### src/rtl/tone_arbiter.sv
// tone_arbiter: NUM_CH square-wave channels (level tone or retriggerable one-shot
// burst) with fixed-priority arbitration onto a single registered piezo pin.
module tone_arbiter #(
  parameter int NUM_CH   = 4,
  parameter int PERIOD_W = 20,
  parameter int DUR_W    = 24
) (
  input  logic                         clk,
  input  logic                         rst_n,
  input  logic [NUM_CH-1:0]            ch_en,
  input  logic [NUM_CH-1:0]            ch_trig,
  input  logic [NUM_CH-1:0]            ch_oneshot,
  input  logic [NUM_CH*PERIOD_W-1:0]   ch_period,
  input  logic [NUM_CH*3-1:0]          ch_duty,
  input  logic [NUM_CH*DUR_W-1:0]      ch_dur,
  input  logic                         mute,
  output logic                         piezo_out,
  output logic                         any_active,
  output logic [$clog2(NUM_CH)-1:0]    active_ch
);

  localparam int CH_W = $clog2(NUM_CH);
  localparam logic [PERIOD_W-1:0] PER_ZERO = {PERIOD_W{1'b0}};
  localparam logic [PERIOD_W-1:0] PER_ONE  = {{(PERIOD_W-1){1'b0}}, 1'b1};
  localparam logic [PERIOD_W-1:0] PER_TWO  = {{(PERIOD_W-2){1'b0}}, 2'b10};
  localparam logic [DUR_W-1:0]    DUR_ZERO = {DUR_W{1'b0}};
  localparam logic [DUR_W-1:0]    DUR_ONE  = {{(DUR_W-1){1'b0}}, 1'b1};

  logic [NUM_CH-1:0] act_r;
  logic [NUM_CH-1:0] act_nxt_s;
  logic [NUM_CH-1:0] wave_s;
  logic [CH_W-1:0]   win_s;
  logic              win_wave_s;

  for (genvar g = 0; g < NUM_CH; g++) begin : g_ch
    logic [PERIOD_W-1:0] period_s;
    logic [DUR_W-1:0]    dur_s;
    logic [2:0]          duty_s;
    logic [PERIOD_W-1:0] cnt_r, cnt_nxt_s;
    logic [PERIOD_W-1:0] p_lat_r, p_lat_nxt_s;
    logic [PERIOD_W-1:0] high_s;
    logic [DUR_W-1:0]    dur_cnt_r, dur_cnt_nxt_s;
    logic                act_s;
    logic                wrap_s;

    assign period_s = ch_period[g*PERIOD_W +: PERIOD_W];
    assign dur_s    = ch_dur[g*DUR_W +: DUR_W];
    assign duty_s   = ch_duty[g*3 +: 3];

    // Activity: level-held in tone mode, down-counting burst in one-shot mode.
    always_comb begin
      dur_cnt_nxt_s = DUR_ZERO;
      act_s         = 1'b0;
      if (ch_oneshot[g]) begin
        if (ch_trig[g] && (dur_s != DUR_ZERO)) begin
          dur_cnt_nxt_s = dur_s;
        end else if (dur_cnt_r != DUR_ZERO) begin
          dur_cnt_nxt_s = dur_cnt_r - DUR_ONE;
        end else begin
          dur_cnt_nxt_s = DUR_ZERO;
        end
        act_s = (dur_cnt_nxt_s != DUR_ZERO);
      end else begin
        dur_cnt_nxt_s = DUR_ZERO;
        act_s         = ch_en[g];
      end
    end

    assign act_nxt_s[g] = act_s;
    assign wrap_s = ({1'b0, cnt_r} + {1'b0, PER_ONE}) >= {1'b0, p_lat_r};

    // Phase counter; the period is only re-latched at start or at a wrap.
    always_comb begin
      cnt_nxt_s   = PER_ZERO;
      p_lat_nxt_s = p_lat_r;
      if (act_s) begin
        if (!act_r[g] || wrap_s) begin
          cnt_nxt_s   = PER_ZERO;
          p_lat_nxt_s = period_s;
        end else begin
          cnt_nxt_s   = cnt_r + PER_ONE;
          p_lat_nxt_s = p_lat_r;
        end
      end else begin
        cnt_nxt_s   = PER_ZERO;
        p_lat_nxt_s = p_lat_r;
      end
    end

    // Per-channel state registers.
    always_ff @(posedge clk or negedge rst_n) begin
      if (!rst_n) begin
        cnt_r     <= PER_ZERO;
        p_lat_r   <= PER_ZERO;
        dur_cnt_r <= DUR_ZERO;
      end else begin
        cnt_r     <= cnt_nxt_s;
        p_lat_r   <= p_lat_nxt_s;
        dur_cnt_r <= dur_cnt_nxt_s;
      end
    end

    // Duty code is applied live; a zero-length high time never drives high.
    assign high_s    = p_lat_r >> ({1'b0, duty_s} + 4'd1);
    assign wave_s[g] = act_r[g] && (p_lat_r >= PER_TWO) && (duty_s != 3'd7) &&
                       (cnt_r < high_s);
  end

  // Active flags for all channels.
  always_ff @(posedge clk or negedge rst_n) begin
    if (!rst_n) begin
      act_r <= {NUM_CH{1'b0}};
    end else begin
      act_r <= act_nxt_s;
    end
  end

  // Lowest-index active channel wins, even when its own wave is silent.
  always_comb begin
    win_s      = {CH_W{1'b0}};
    win_wave_s = 1'b0;
    for (int i = NUM_CH - 1; i >= 0; i--) begin
      if (act_r[i]) begin
        win_s      = CH_W'(i);
        win_wave_s = wave_s[i];
      end else begin
        win_s      = win_s;
        win_wave_s = win_wave_s;
      end
    end
  end

  // Registered pin and status outputs.
  always_ff @(posedge clk or negedge rst_n) begin
    if (!rst_n) begin
      piezo_out  <= 1'b0;
      any_active <= 1'b0;
      active_ch  <= {CH_W{1'b0}};
    end else begin
      piezo_out  <= win_wave_s & ~mute;
      any_active <= |act_r;
      active_ch  <= win_s;
    end
  end

endmodule

### config.mk
export PLATFORM = ihp-sg13g2
export DESIGN_NAME = tone_arbiter
export DESIGN_NICKNAME = d
export VERILOG_FILES = /design/src/rtl/tone_arbiter.sv
export SDC_FILE = /design/constraint.sdc
export NUM_CORES = 1
export LEC_CHECK = 0
export ABC_AREA = 1
export BUFFER_PORTS_ARGS = -buffer_cell sg13g2_buf_2
export CAP_MARGIN = 40
export CORE_ASPECT_RATIO = 1.25
export CORE_UTILIZATION = 40
export DETAILED_ROUTE_END_ITERATION = 12
export SYNTH_ARGS = -nofsm -noshare
export SYNTH_HDL_FRONTEND = slang
export SYNTH_SLANG_ARGS = --single-unit
### constraint.sdc
create_clock -name clk -period 4.42 [get_ports clk]
set_clock_uncertainty 0.1 [all_clocks]
set_input_delay 0.884 -clock clk [delete_from_list [all_inputs] [get_ports clk]]
set_output_delay 0.884 -clock clk [all_outputs]
set_load 0.1 [all_outputs]
* Word-level counts from Yosys, hierarchy flattened
Index checks and enable logic that the tools add are counted.
** Storage, ports and cells
- Register bits after elaboration :: 264
- Bits of input ports :: 203
- Output and inout bits :: 4
- Word-level logic and storage cells :: 131
** Cells by class
- Add/sub/neg operators :: 16
- Order comparisons :: 12
- Equality and inequality tests :: 4
- Shift-type cells :: 4
- Muxes and demuxes :: 36
- Bitwise logic cells :: 2
- Reduce and logical (&&, ||, !) cells :: 41
** Operator list (count)
- $mux 24 :: 16
- $reduce_bool 24->1 :: 12
- $mux 20 :: 8
- $sub 24x1->24 const B :: 4
- $add 20x1->21 const B :: 4
- $ge 21x20->1 :: 4
- $add 20x1->20 const B :: 4
- $ge 20x2->1 const B :: 4
- $lt 20x20->1 :: 4
- $shr 20x4->20 :: 4
- $add 3x1->4 const B :: 4
- $logic_and 1x1->1 :: 16
- $ne 3x3->1 const B :: 4
- $mux 1 :: 8
- $mux 2 :: 4
- $reduce_and 2->1 :: 4
- $logic_not 1->1 :: 4
- $logic_or 1x1->1 :: 4
- $reduce_or 4->1 :: 1
- $and 1x1->1 :: 1
- $not 1->1 :: 1

* Longest topological paths before layout
Gate-level depths: netlist of the first run.
- Word-level depth :: 9
- Mapped depth :: 31
- Mapped depth without buffers :: 27

* Worst setup path after synthesis of the first run
Ideal clock, no wire load.
- Path kind :: input-to-reg
- From :: in ch_duty[9]
- To :: reg piezo_out
- Library setup time :: 0.123 ns
- Arrival time :: 2.575 ns
- Data required time :: 4.197 ns
- Setup slack :: 1.621 ns
- Cell stages on the path :: 22
- Buffers on the path :: 4
- Path through :: buf_1 > buf_1 > buf_1 > buf_1 > nand2_1 > o21ai_1 > inv_1 > nand2_1 > o21ai_1 > a21o_1 > and2_1 > nor2_1 > and2_1 > inv_1 > nor4_1 > nand2_1 > nand2_1 > nand2_1 > nand2_1 > nand2_1 > nand2_1 > a21oi_1
** On the way
- Cells in the longest elaborated chain, start to end :: 9
- Elaborated cells between the ends (all ways) :: 11
- Classes of those cells :: add/sub: 1; order compare: 1; eq/ne: 1; shift: 1; mux: 4; bitwise: 1; reduce/logical: 2
** RTL lines
- start, declared :: line 14 : input logic [NUM_CH*3-1:0] ch_duty,
- $add 3x1->4 :: line 104 : assign high_s = p_lat_r >> ({1'b0, duty_s} + 4'd1);
- $shr 20x4->20 :: line 104
- $lt 20x20->1 :: line 106 : (cnt_r < high_s);
- $logic_and 1x1->1 * :: line 105 : assign wave_s[g] = act_r[g] && (p_lat_r >= PER_TWO) && (duty_s != 3'd7) &&
- $mux 1 * (4 in series) :: line 123 : if (act_r[i]) begin
- $and 1x1->1 * :: line 140 : piezo_out <= win_wave_s & ~mute;
- end signal, assigned :: line 140
- end, declared :: line 17 : output logic piezo_out,
Mark *: on every way between the ends. The rest lies on a longest branch, timed or not.
A chain may end at the register's enable or synchronous reset.

* Worst setup path after layout of the first run
- From :: reg g_ch[3].dur_cnt_r[0]
- To :: reg g_ch[3].cnt_r[6]
** On the way
- Cells in the longest elaborated chain, start to end :: 7
- Elaborated cells between the ends (all ways) :: 8
- Classes of those cells :: add/sub: 1; mux: 5; reduce/logical: 2
** RTL lines
- start, declared :: line 42 : logic [DUR_W-1:0] dur_cnt_r, dur_cnt_nxt_s;
- start signal, assigned :: line 99 : dur_cnt_r <= dur_cnt_nxt_s;
- $sub 24x1->24 or $reduce_bool 24->1 (tied branches) :: line 58, 57
- $mux 24 * :: line 57 : end else if (dur_cnt_r != DUR_ZERO) begin
- $mux 24 * :: line 55 : if (ch_trig[g] && (dur_s != DUR_ZERO)) begin
- $mux 24 * :: line 54 : if (ch_oneshot[g]) begin
- $reduce_bool 24->1 * :: line 62 : act_s = (dur_cnt_nxt_s != DUR_ZERO);
- $mux 1 * :: line 54
- net g_ch[3].act_s :: line 43 : logic act_s;
- $mux 20 * :: line 76 : if (act_s) begin
- net g_ch[3].cnt_nxt_s[6] :: line 39 : logic [PERIOD_W-1:0] cnt_r, cnt_nxt_s;
- end signal, assigned :: line 97 : cnt_r <= cnt_nxt_s;
- end, declared :: line 39
Mark *: on every way through the listed nets, which the timed path passes. The rest lies on a longest branch. The select of a mux whose other input is x is not followed.

==> results of run 1 <==
flip-flops by register name, summed over array words and instances, names as in the netlist:
signal	count
any_active	1
act_r	4
piezo_out	1
active_ch	2
g_ch.cnt_r	80
g_ch.dur_cnt_r	96
g_ch.p_lat_r	80
worst max-delay path, delay by kind of cell (launching register included):
kind | cells | cell delay (ps)
buf+inv | 4 | 710
flops | 1 | 210
simple gates | 19 | 2670
layout make-up:
class,count,area [sq um]
inverter,257,1420
fill,5390,47500
clock buffer,49,2220
multi-input combinational,2100,18300
timing repair buffer,371,3070
sequential,264,12900
cell families after synthesis:
group | after synthesis | share of synthesized area
DFF | 264 | 0.372
AOI/OAI and AO/OA | 446 | 0.121
muxes | 7 | 0.00366
and+or+nand+nor | 1545 | 0.360
buffers and inverters | 481 | 0.0997
xor gates and xnor gates | 102 | 0.0426
layer usage:
metal | share of wire | vias up | GRT usage
Metal2 | 0.53 | 8154 | 0.209
Metal4 | 0.031 | 2 | 0.00110
Metal5 | 0.00037 | - | 0
Metal1 | - | 9719 | -
Metal3 | 0.44 | 404 | 0.131
worst paths after layout:
kind | start | end | slack (ps) | cells after the start
worst max-delay path | g_ch[3].dur_cnt_r[0] | g_ch[3].cnt_r[6] | 580 | 23
worst min-delay path | g_ch[3].p_lat_r[1] | g_ch[3].p_lat_r[1] | 190 | 2
worst max register to register | g_ch[3].dur_cnt_r[0] | g_ch[3].cnt_r[6] | 580 | 23
worst min register to register | g_ch[3].p_lat_r[1] | g_ch[3].p_lat_r[1] | 190 | 2
max in group asynchronous | rst_n | g_ch[1].cnt_r[11] | 2420 | 5
min in group asynchronous | rst_n | g_ch[0].dur_cnt_r[8] | 750 | 1
cells in the mapped netlist, drive strengths merged:
| master | number | area (sq um) |
|---|---|---|
| xnor2 | 90 | 1310 |
| xor2 | 12 | 174 |
| a21o | 10 | 127 |
| nand3 | 155 | 1410 |
| a22oi | 68 | 738 |
| nor4 | 46 | 501 |
| a221oi | 2 | 29.0 |
| nand2 | 724 | 5320 |
| nand2b | 67 | 624 |
| or2 | 1 | 9.07 |
| inv | 257 | 1420 |
| and2 | 45 | 408 |
| nor3 | 60 | 595 |
| a21oi | 140 | 1270 |
| nand3b | 9 | 114 |
| o21ai | 226 | 2050 |
| nand4 | 46 | 501 |
| nor2 | 371 | 2820 |
| mux2 | 7 | 127 |
| nor2b | 20 | 192 |
| dfrbpq | 264 | 12900 |
| buf | 224 | 2040 |
| and3 | 1 | 12.7 |
power groups by stage:
stage | clock, mW | combinational (mW) | sequential, mW
finish | 2.38 | 0.985 | 3.65
global route | 2.50 | 1.12 | 3.68
global placement | 0 | 0.951 | 3.68
detailed placement | 0 | 0.972 | 3.68
floorplan | 0 | 0.815 | 3.57
CTS | 2.41 | 0.982 | 3.66
==> impl_summary.log, run 1 <==
INFO  metric slew_viol_final = 0
INFO  metric nWellTaps = 0
INFO  metric final_hold_fails = 0
INFO  metric status = complete, no violations
INFO  metric hpwlAfterDp = 57.3 mm
INFO  metric pin_count = 207
INFO  metric cts-htree-levels = 3
INFO  metric placed_cells_incl_taps = 2,992
INFO  metric setup.worst_path.end_class = flop
INFO  metric grt_pass1_wl = 112 mm
INFO  metric netSwitchingFraction = 0.217
INFO  metric metal4_length = 2.16 mm
INFO  metric synthesis.area_per_instance = 12.2 sq um
INFO  metric grt_pass1_vias = 18,093
INFO  metric setup.worst_path.start_class = flop
INFO  metric worst-path-max-fanout = 8
INFO  metric fmax = 0.261 GHz
INFO  metric max-vdd-ir-drop = 4.65 mV
INFO  metric power.net_switching = 1.52 mW
INFO  metric core_rows = 86
INFO  metric mostFrequentLayoutCells = nand2_1, nor2_1, dfrbpq_1, inv_1, o21ai_1
INFO  metric comb_power_share = 0.140
INFO  metric postSynthRegisterBits = 264
INFO  metric die_x = 299 um
INFO  metric cts_resized = 0
INFO  metric grt_max_degree = 9
INFO  metric power.clock.fraction = 0.339
INFO  metric final_layout_size_suffix_gt1_frac = 0.108
INFO  metric tritoncts = built
INFO  metric cts_root_buffer = buf_16
INFO  metric worst_slack = 585 ps
INFO  metric initialDrtViolationCount = 1,019
INFO  metric yosys_warnings = 1
INFO  metric slowest_delay = 370 ps
INFO  metric synth_nets = 3,048
INFO  metric cts_buffers = 42
INFO  metric p_leak = 3130 nW
INFO  metric n_antenna_cell = 0
INFO  metric slowest_cp_cell = nand4_1
INFO  metric metal3_wirelength = 31.2 mm
INFO  metric postCtsHoldBufs = 0
INFO  metric grt_antenna_before_repair = 0
INFO  metric timing.critical_path.required = 4470 ps
INFO  metric power.share.sequential = 0.521
INFO  metric max-clock-path-buffers = 3
INFO  metric period_minus_slack = 3840 ps
INFO  metric number_of_sinks_driven_by_the_clock_tree = 264
INFO  metric core = 85,500 sq um
INFO  metric fin_setup_tns = 0 ps
INFO  metric dr_vias_cell = 6.01
INFO  metric routedLengthmetal2 = 37.0 mm
INFO  metric timing.critical_path.arrival = 3880 ps
INFO  metric gpl.final_weighted_congestion = 0.559
INFO  metric final_util = 0.444
INFO  metric route.detailed.wl_per_inst = 23.1 um
INFO  metric synthDistinctLibCells = 35
INFO  metric firstDrtPassIters = 5
INFO  metric grt_util_all_layers = 0.0835
INFO  metric detailed_place.area = 35,800 sq um
INFO  metric port_buffers = 206
INFO  metric layout_worst_path_cycle_share = 0.868
INFO  metric rsz0062_at_grt = false
INFO  metric syn-cell-area = 34,700 sq um
INFO  metric initial_core_util = 0.406
INFO  metric area_growth_syn_to_layout = 9.35%
INFO  metric placement.setup.worst_slack = 660 ps
INFO  metric worst_max_slew_pin_slew = 406 ps
INFO  metric drv_fanout = 0
INFO  metric critical_path_class = reg2reg
INFO  metric finalHoldWorstSlack = 188 ps
INFO  metric post_cts.repair.setup_buffers = 0
INFO  metric design.die.area = 109,000 sq um
INFO  metric maxCapViolations = 0
INFO  metric layoutNonFillerInstCount = 3,041
INFO  metric p_total = 7.02 mW
INFO  metric worstSkewPairLatency = 270 ps
INFO  metric min-delay-path-class = reg2reg
INFO  metric route.antenna.remaining_nets = 0
INFO  metric relSlewSlack = 0.838
INFO  metric timing.critical_path.cells = nor3_2 > nand2_1 > nor2_1 > nand2_1 > nor2b_2 > nand4_1 > nor3_2 > nand4_1 > nor3_2 > nand3_1 > buf_1 > buf_1 > nand3_1 > nand2_1 > nor2_1 > nand2_1 > nor2_1 > nand3_1 > and2_1 > nand2b_1 > buf_1 > buf_1 > nor2_1
INFO  metric final_nets = 3,239
INFO  metric wl = 70.3 mm
INFO  metric power_density = 185 nW/um^2
INFO  metric remaining_global_route_overflow = 0
INFO  metric power.internal = 5.49 mW
INFO  metric setup_viol_count_final = 0
INFO  metric vias = 18,279
INFO  metric final_common_cell = nand2_1
INFO  metric synth_sequential_area_ratio = 0.372
INFO  metric die_y = 364 um
INFO  metric synthCells = 2,845
INFO  metric drc = 0
INFO  metric design_area = 38,000 sq um
INFO  metric worst_setup_hold_path_clk_slew = 20 ps
Note: power is estimated with default switching activity, not from simulation.
==> inputs of run 2 (changes only) <==
--- a/config.mk
+++ b/config.mk
@@ -8,7 +8,6 @@
 export ABC_AREA = 1
 export BUFFER_PORTS_ARGS = -buffer_cell sg13g2_buf_2
 export CAP_MARGIN = 40
-export CORE_ASPECT_RATIO = 1.25
 export CORE_UTILIZATION = 40
 export DETAILED_ROUTE_END_ITERATION = 12
 export SYNTH_ARGS = -nofsm -noshare
==> impl_summary.log, run 2 (synthesis gave the netlist of run 1 again) <==
INFO  metric max-vdd-ir-drop = 10.7 mV
INFO  metric worstSkewPairLatency = 270 ps
INFO  metric route.antenna.remaining_nets = 0
INFO  metric top_register = g_ch.dur_cnt_r
INFO  metric slew_viol_final = 0
INFO  metric worst_max_slew_pin_slew = 498 ps
INFO  metric post_cts.repair.setup_buffers = 0
INFO  metric die_y = 330 um
INFO  metric cts_resized = 0
INFO  metric timing.critical_path.cells = nand3_1 > nor2_2 > nand3_1 > nand3b_1 > inv_2 > nand3_1 > nand3b_1 > nor2_1 > nand3_1 > nor2_2 > nand4_1 > nor2_1 > inv_1 > nand2_2 > inv_1 > a21oi_1 > nand3_1 > nand2_2 > buf_1 > buf_1 > nand2_1 > nand2_1
INFO  metric critPathMostFrequentCell = nand3_1
INFO  metric mostFrequentLayoutCells = nand2_1, nor2_1, dfrbpq_1, inv_1, o21ai_1
INFO  metric wl = 74.2 mm
INFO  metric number_of_sinks_driven_by_the_clock_tree = 264
INFO  metric remaining_global_route_overflow = 0
INFO  metric power_density = 185 nW/um^2
INFO  metric setup_viol_count_final = 0
INFO  metric timing.critical_path.arrival = 3730 ps
INFO  metric vias = 18,670
INFO  metric drc = 0
INFO  metric power.internal = 5.49 mW
INFO  metric placed_cells_incl_taps = 2,998
INFO  metric tritoncts = built
INFO  metric hpwlAfterDp = 61.1 mm
INFO  metric comb_power_share = 0.141
INFO  metric setup.worst_path.end_class = flop
INFO  metric route.detailed.wl_per_inst = 24.3 um
INFO  metric layout_worst_path_cycle_share = 0.832
INFO  metric status = complete, no violations
INFO  metric port_buffers = 206
INFO  metric rsz0062_at_grt = false
INFO  metric grt_max_degree = 9
INFO  metric core_rows = 77
INFO  metric postCtsHoldBufs = 0
INFO  metric relSlewSlack = 0.802
INFO  metric grt_pass1_wl = 117 mm
INFO  metric drv_fanout = 0
INFO  metric power.clock.fraction = 0.339
INFO  metric final_layout_size_suffix_gt1_frac = 0.107
INFO  metric design.die.area = 109,000 sq um
INFO  metric min-delay-path-class = reg2reg
INFO  metric core = 85,600 sq um
INFO  metric gpl.final_weighted_congestion = 0.530
INFO  metric p_total = 7.03 mW
INFO  metric reg.largest.list = g_ch.dur_cnt_r (96), g_ch.cnt_r (80), g_ch.p_lat_r (80)
INFO  metric finalHoldWorstSlack = 188 ps
INFO  metric dr_vias_cell = 6.13
INFO  metric max-clock-path-buffers = 3
INFO  metric fin_setup_tns = 0 ps
INFO  metric cts-htree-levels = 3
INFO  metric grt_pass1_vias = 18,266
INFO  metric final_hold_fails = 0
INFO  metric maxCapViolations = 0
INFO  metric grt_antenna_before_repair = 0
INFO  metric initial_core_util = 0.405
INFO  metric grt_util_all_layers = 0.0883
INFO  metric die_x = 330 um
INFO  metric firstDrtPassIters = 5
INFO  metric pin_count = 207
INFO  metric initialDrtViolationCount = 1,185
INFO  metric final_nets = 3,245
INFO  metric setup.worst_path.start_class = flop
INFO  metric worst_setup_hold_path_clk_slew = 30 ps
INFO  metric area_growth_syn_to_layout = 9.48%
INFO  metric worst-path-max-fanout = 8
INFO  metric power.net_switching = 1.54 mW
INFO  metric critical_path_class = reg2reg
INFO  metric timing.critical_path.required = 4470 ps
INFO  metric period_minus_slack = 3680 ps
INFO  metric cts_root_buffer = buf_16
INFO  metric nWellTaps = 0
INFO  metric slowest_cp_cell = nand3_1
INFO  metric largest_register_ffs = 96
INFO  metric slowest_delay = 330 ps
INFO  metric power.share.sequential = 0.519
INFO  metric final_common_cell = nand2_1
INFO  metric p_leak = 3140 nW
INFO  metric n_antenna_cell = 0
INFO  metric cts_buffers = 42
INFO  metric final_util = 0.444
INFO  metric netSwitchingFraction = 0.218
INFO  metric layoutNonFillerInstCount = 3,047
INFO  metric fmax = 0.272 GHz
run 2: cell types whose count changed in the layout (fill, tap and decap cells not counted):
| cell | delta |
|---|---|
| buf_1 | +6 |
run 2: metal layers:
layer,GRT usage,wire length (um),up-vias
Metal1,-,-,9725
Metal2,0.227,40800,8445
Metal3,0.133,30600,498
Metal4,0.00168,2780,2
Metal5,0,6,-
run 2: power by group through the flow:
stage	sequential, mW	clock (mW)	combinational (mW)
after global placement	3.67	0	0.960
after CTS	3.65	2.42	0.989
after global routing	3.68	2.51	1.12
final	3.65	2.39	0.993
after floorplan	3.57	0	0.815
after detailed placement	3.68	0	0.980
run 2: layout make-up:
class / instances / area, sq um
inverter: 257 / 1420
timing repair buffer: 377 / 3110
fill: 5398 / 47600
sequential: 264 / 12900
clock buffer: 49 / 2220
multi-input combinational: 2100 / 18300
run 2: final timing paths:
kind	startpoint	end	slack, ps	cells past startpoint
max in group asynchronous	rst_n	g_ch[1].dur_cnt_r[9]	2320	6
min in group asynchronous	rst_n	g_ch[0].dur_cnt_r[13]	990	2
hold reg to reg	g_ch[3].p_lat_r[0]	g_ch[3].p_lat_r[0]	190	2
setup / recovery	g_ch[2].cnt_r[0]	g_ch[2].p_lat_r[2]	740	22
setup reg to reg	g_ch[2].cnt_r[0]	g_ch[2].p_lat_r[2]	740	22
hold / removal	g_ch[3].p_lat_r[0]	g_ch[3].p_lat_r[0]	190	2
run 2: worst max-delay path, delay by kind of cell (launching register included):
kind	cells	cell delay, ps
simple gates	16	2560
flops	1	230
compound gates	1	90
buf+inv	5	570
run 2: through the flow:
stage | setup slack, ps | cell area [sq um]
final | 741 | 38000
after global routing | 223 | 38000
after CTS | 721 | 38000
after detailed placement | 750 | 35800
after global placement | 842 | 35800
after floorplan | 1620 | 34700
==> inputs of run 3 (changes only) <==
--- a/config.mk
+++ b/config.mk
@@ -5,7 +5,7 @@
 export SDC_FILE = /design/constraint.sdc
 export NUM_CORES = 1
 export LEC_CHECK = 0
-export ABC_AREA = 1
+export ABC_AREA = 0
 export BUFFER_PORTS_ARGS = -buffer_cell sg13g2_buf_2
 export CAP_MARGIN = 40
 export CORE_UTILIZATION = 40
==> constraint.sdc (replaced) <==
create_clock -name clk -period 3.2 [get_ports clk]
set_clock_uncertainty 0.1 [all_clocks]
set_input_delay 0.64 -clock clk [delete_from_list [all_inputs] [get_ports clk]]
set_output_delay 0.64 -clock clk [all_outputs]
set_load 0.1 [all_outputs]
==> impl_summary.log, run 3 <==
INFO  metric tritoncts = built
INFO  metric remaining_global_route_overflow = 0
INFO  metric syn-cell-area = 39,000 sq um
INFO  metric area_growth_syn_to_layout = 6.87%
INFO  metric relSlewSlack = 0.846
INFO  metric port_buffers = 206
INFO  metric r2r_start = g_ch[3].cnt_r[2]
INFO  metric grt_pass1_wl = 127 mm
INFO  metric p_leak = 3650 nW
INFO  metric placement.setup.worst_slack = -22.0 ps
INFO  metric grt_pass1_vias = 19,456
INFO  metric postCtsHoldBufs = 0
INFO  metric timing.critical_path.required = 3260 ps
INFO  metric worst-path-max-fanout = 8
INFO  metric initialDrtViolationCount = 1,090
INFO  metric setup_viol_count_final = 0
INFO  metric drv_fanout = 0
INFO  metric worst_max_slew_pin_slew = 386 ps
INFO  metric min-delay-path-class = reg2reg
INFO  metric synth_nets = 2,876
INFO  metric gpl.final_weighted_congestion = 0.556
INFO  metric vias = 19,255
INFO  metric top_register = g_ch.dur_cnt_r
INFO  metric number_of_sinks_driven_by_the_clock_tree = 264
INFO  metric crit_path_start = g_ch[3].cnt_r[2]
INFO  metric netlist.top_cell.by_area = dfrbpq_1
INFO  metric rsz0062_at_grt = false
INFO  metric cts-htree-levels = 3
INFO  metric grt_max_degree = 9
INFO  metric reg2reg_to = g_ch[3].p_lat_r[2]
INFO  metric critical_path_class = reg2reg
INFO  metric max-vdd-ir-drop = 5.84 mV
INFO  metric worst-path-stages = 12
INFO  metric reg2reg_setup_slack = 220 ps
INFO  metric core_rows = 82
INFO  metric design.die.area = 121,000 sq um
INFO  metric maxCapViolations = 0
INFO  metric slowest_delay = 360 ps
INFO  metric core = 96,700 sq um
INFO  metric timing.critical_path.cells = nand4_1 > nor4_2 > nand3_1 > a221oi_1 > and4_1 > nand4_1 > o21ai_1 > a21oi_2 > a221oi_1 > buf_2 > buf_1 > mux2_1
INFO  metric timing.critical_path.arrival = 3030 ps
INFO  metric reg.largest.list = g_ch.dur_cnt_r (96), g_ch.cnt_r (80), g_ch.p_lat_r (80)
INFO  metric critical_path_buf_inv_count = 2
INFO  metric period_minus_slack = 2980 ps
INFO  metric dr_vias_cell = 6.82
INFO  metric synthCells = 2,673
INFO  metric synthDistinctLibCells = 39
INFO  metric synth_top_flop_cell = dfrbpq_1
INFO  metric die_x = 347 um
INFO  metric layoutNonFillerInstCount = 2,823
INFO  metric critical-path-top-delay-family = simple AND/OR/NAND/NOR gates
INFO  metric worstSkewPairLatency = 280 ps
INFO  metric synth_most_common_cell = dfrbpq_1
INFO  metric synth.area.top_cells = dfrbpq_1, mux2_1, mux4_1, buf_1, o21ai_1
INFO  metric slowest_cp_cell = nand3_1
INFO  metric worst_slack = 225 ps
INFO  metric final_layout_size_suffix_gt1_frac = 0.110
INFO  metric power_density = 281 nW/um^2
INFO  metric wl = 80.4 mm
INFO  metric cts_root_buffer = buf_16
INFO  metric grt_antenna_before_repair = 0
INFO  metric slew_viol_final = 0
INFO  metric num-fill-cells = 5,962
INFO  metric pin_count = 207
INFO  metric cts_buffers = 42
INFO  metric fmax = 0.336 GHz
INFO  metric setup.worst_path.end_class = flop
INFO  metric yosys_warnings = 1
INFO  metric netlist_top_cells_count = dfrbpq_1, buf_1, o21ai_1
INFO  metric worst_setup_hold_path_clk_slew = 20 ps
INFO  metric synthesis.area_per_instance = 14.6 sq um
INFO  metric final_nets = 3,021
INFO  metric mostFrequentLayoutCells = dfrbpq_1, buf_1, buf_2, o21ai_1, a21oi_1
INFO  metric initial_core_util = 0.404
INFO  metric firstDrtPassIters = 6
INFO  metric final_common_cell = dfrbpq_1
INFO  metric setup.worst_path.start_class = flop
INFO  metric post_cts.repair.setup_buffers = 0
INFO  metric critical_path_sink = g_ch[3].p_lat_r[2]
INFO  metric nWellTaps = 0
INFO  metric final_util = 0.431
INFO  metric placed_cells_incl_taps = 2,774
INFO  metric status = complete, no violations
INFO  metric max-clock-path-buffers = 3
INFO  metric n_antenna_cell = 0
INFO  metric postSynthRegisterBits = 264
INFO  metric final_hold_fails = 0
INFO  metric layout_worst_path_cycle_share = 0.930
INFO  metric route.detailed.wl_per_inst = 28.5 um
INFO  metric die_y = 347 um
INFO  metric synth_sequential_area_ratio = 0.331
INFO  metric synth_top_area_frac = 0.331
INFO  metric drc = 0
INFO  metric worstRegToRegCells = 12
INFO  metric hpwlAfterDp = 64.0 mm
INFO  metric grt_util_all_layers = 0.0849
INFO  metric route.antenna.remaining_nets = 0
INFO  metric largest_register_ffs = 96
INFO  metric cts_resized = 0
[run 3: changes by cell type in the layout (fill, tap and decap cells not counted), sizes merged, moves of 64 or more]
cell,change
inv,-122
nor2b,+112
nand2,-589
nor3,+64
nand3,-97
mux2,+159
buf,+74
nor2,-188
[run 3: logic make-up after synthesis]
group | count (synthesis) | synth area share
simple gates | 1001 | 0.237
compound gates | 543 | 0.140
buf+inv | 485 | 0.102
flops | 264 | 0.331
mux | 220 | 0.130
xor+xnor | 160 | 0.0595
[run 3: cell type report]
cell class                      count  area (sq um)  area share
Multi-Input combinational cell   1924         22100       0.530
Timing Repair Buffer              451          3710      0.0889
Inverter                          135           742      0.0178
Sequential cell                   264         12900       0.310
Clock buffer                       49          2220      0.0533
[run 3: worst min-delay path by stage]
| stage | from | end | slack, ps | cells after the start |
|---|---|---|---|---|
| 2_1_floorplan | g_ch[2].p_lat_r[0] | g_ch[2].p_lat_r[0] | 200 | 1 |
| 3_3_place_gp | g_ch[1].p_lat_r[11] | g_ch[1].p_lat_r[11] | 210 | 1 |
| 3_5_place_dp | g_ch[1].p_lat_r[11] | g_ch[1].p_lat_r[11] | 210 | 1 |
| 4_1_cts | g_ch[1].p_lat_r[11] | g_ch[1].p_lat_r[11] | 220 | 1 |
| 5_1_grt | g_ch[2].p_lat_r[10] | g_ch[2].p_lat_r[10] | 230 | 1 |
| 6_report | g_ch[1].p_lat_r[11] | g_ch[1].p_lat_r[11] | 220 | 1 |
[run 3: where the power goes]
part / switching [mW] / internal [mW]
sequential: 0.442 / 5.12
combinational: 1.46 / 1.41
clock: 1.07 / 2.22
[run 3: through the flow]
step | cell area (sq um) | power (mW) | setup TNS, ps | hold WS, ps
2_1_floorplan | 39000 | 7.84 | 0 | 205
4_1_cts | 41700 | 11.8 | 0 | 219
6_report | 41700 | 11.7 | 0 | 216
3_5_place_dp | 39500 | 8.43 | -105 | 213
5_1_grt | 41700 | 12.2 | 0 | 232
3_3_place_gp | 39500 | 8.34 | 0 | 212
[run 3: layer usage]
layer   GRT usage  part of all wire  routed length, um
Metal2      0.210              0.52              42000
Metal3      0.135              0.45              35800
Metal4    0.00112             0.032               2540
Metal5          0           0.00024                 19
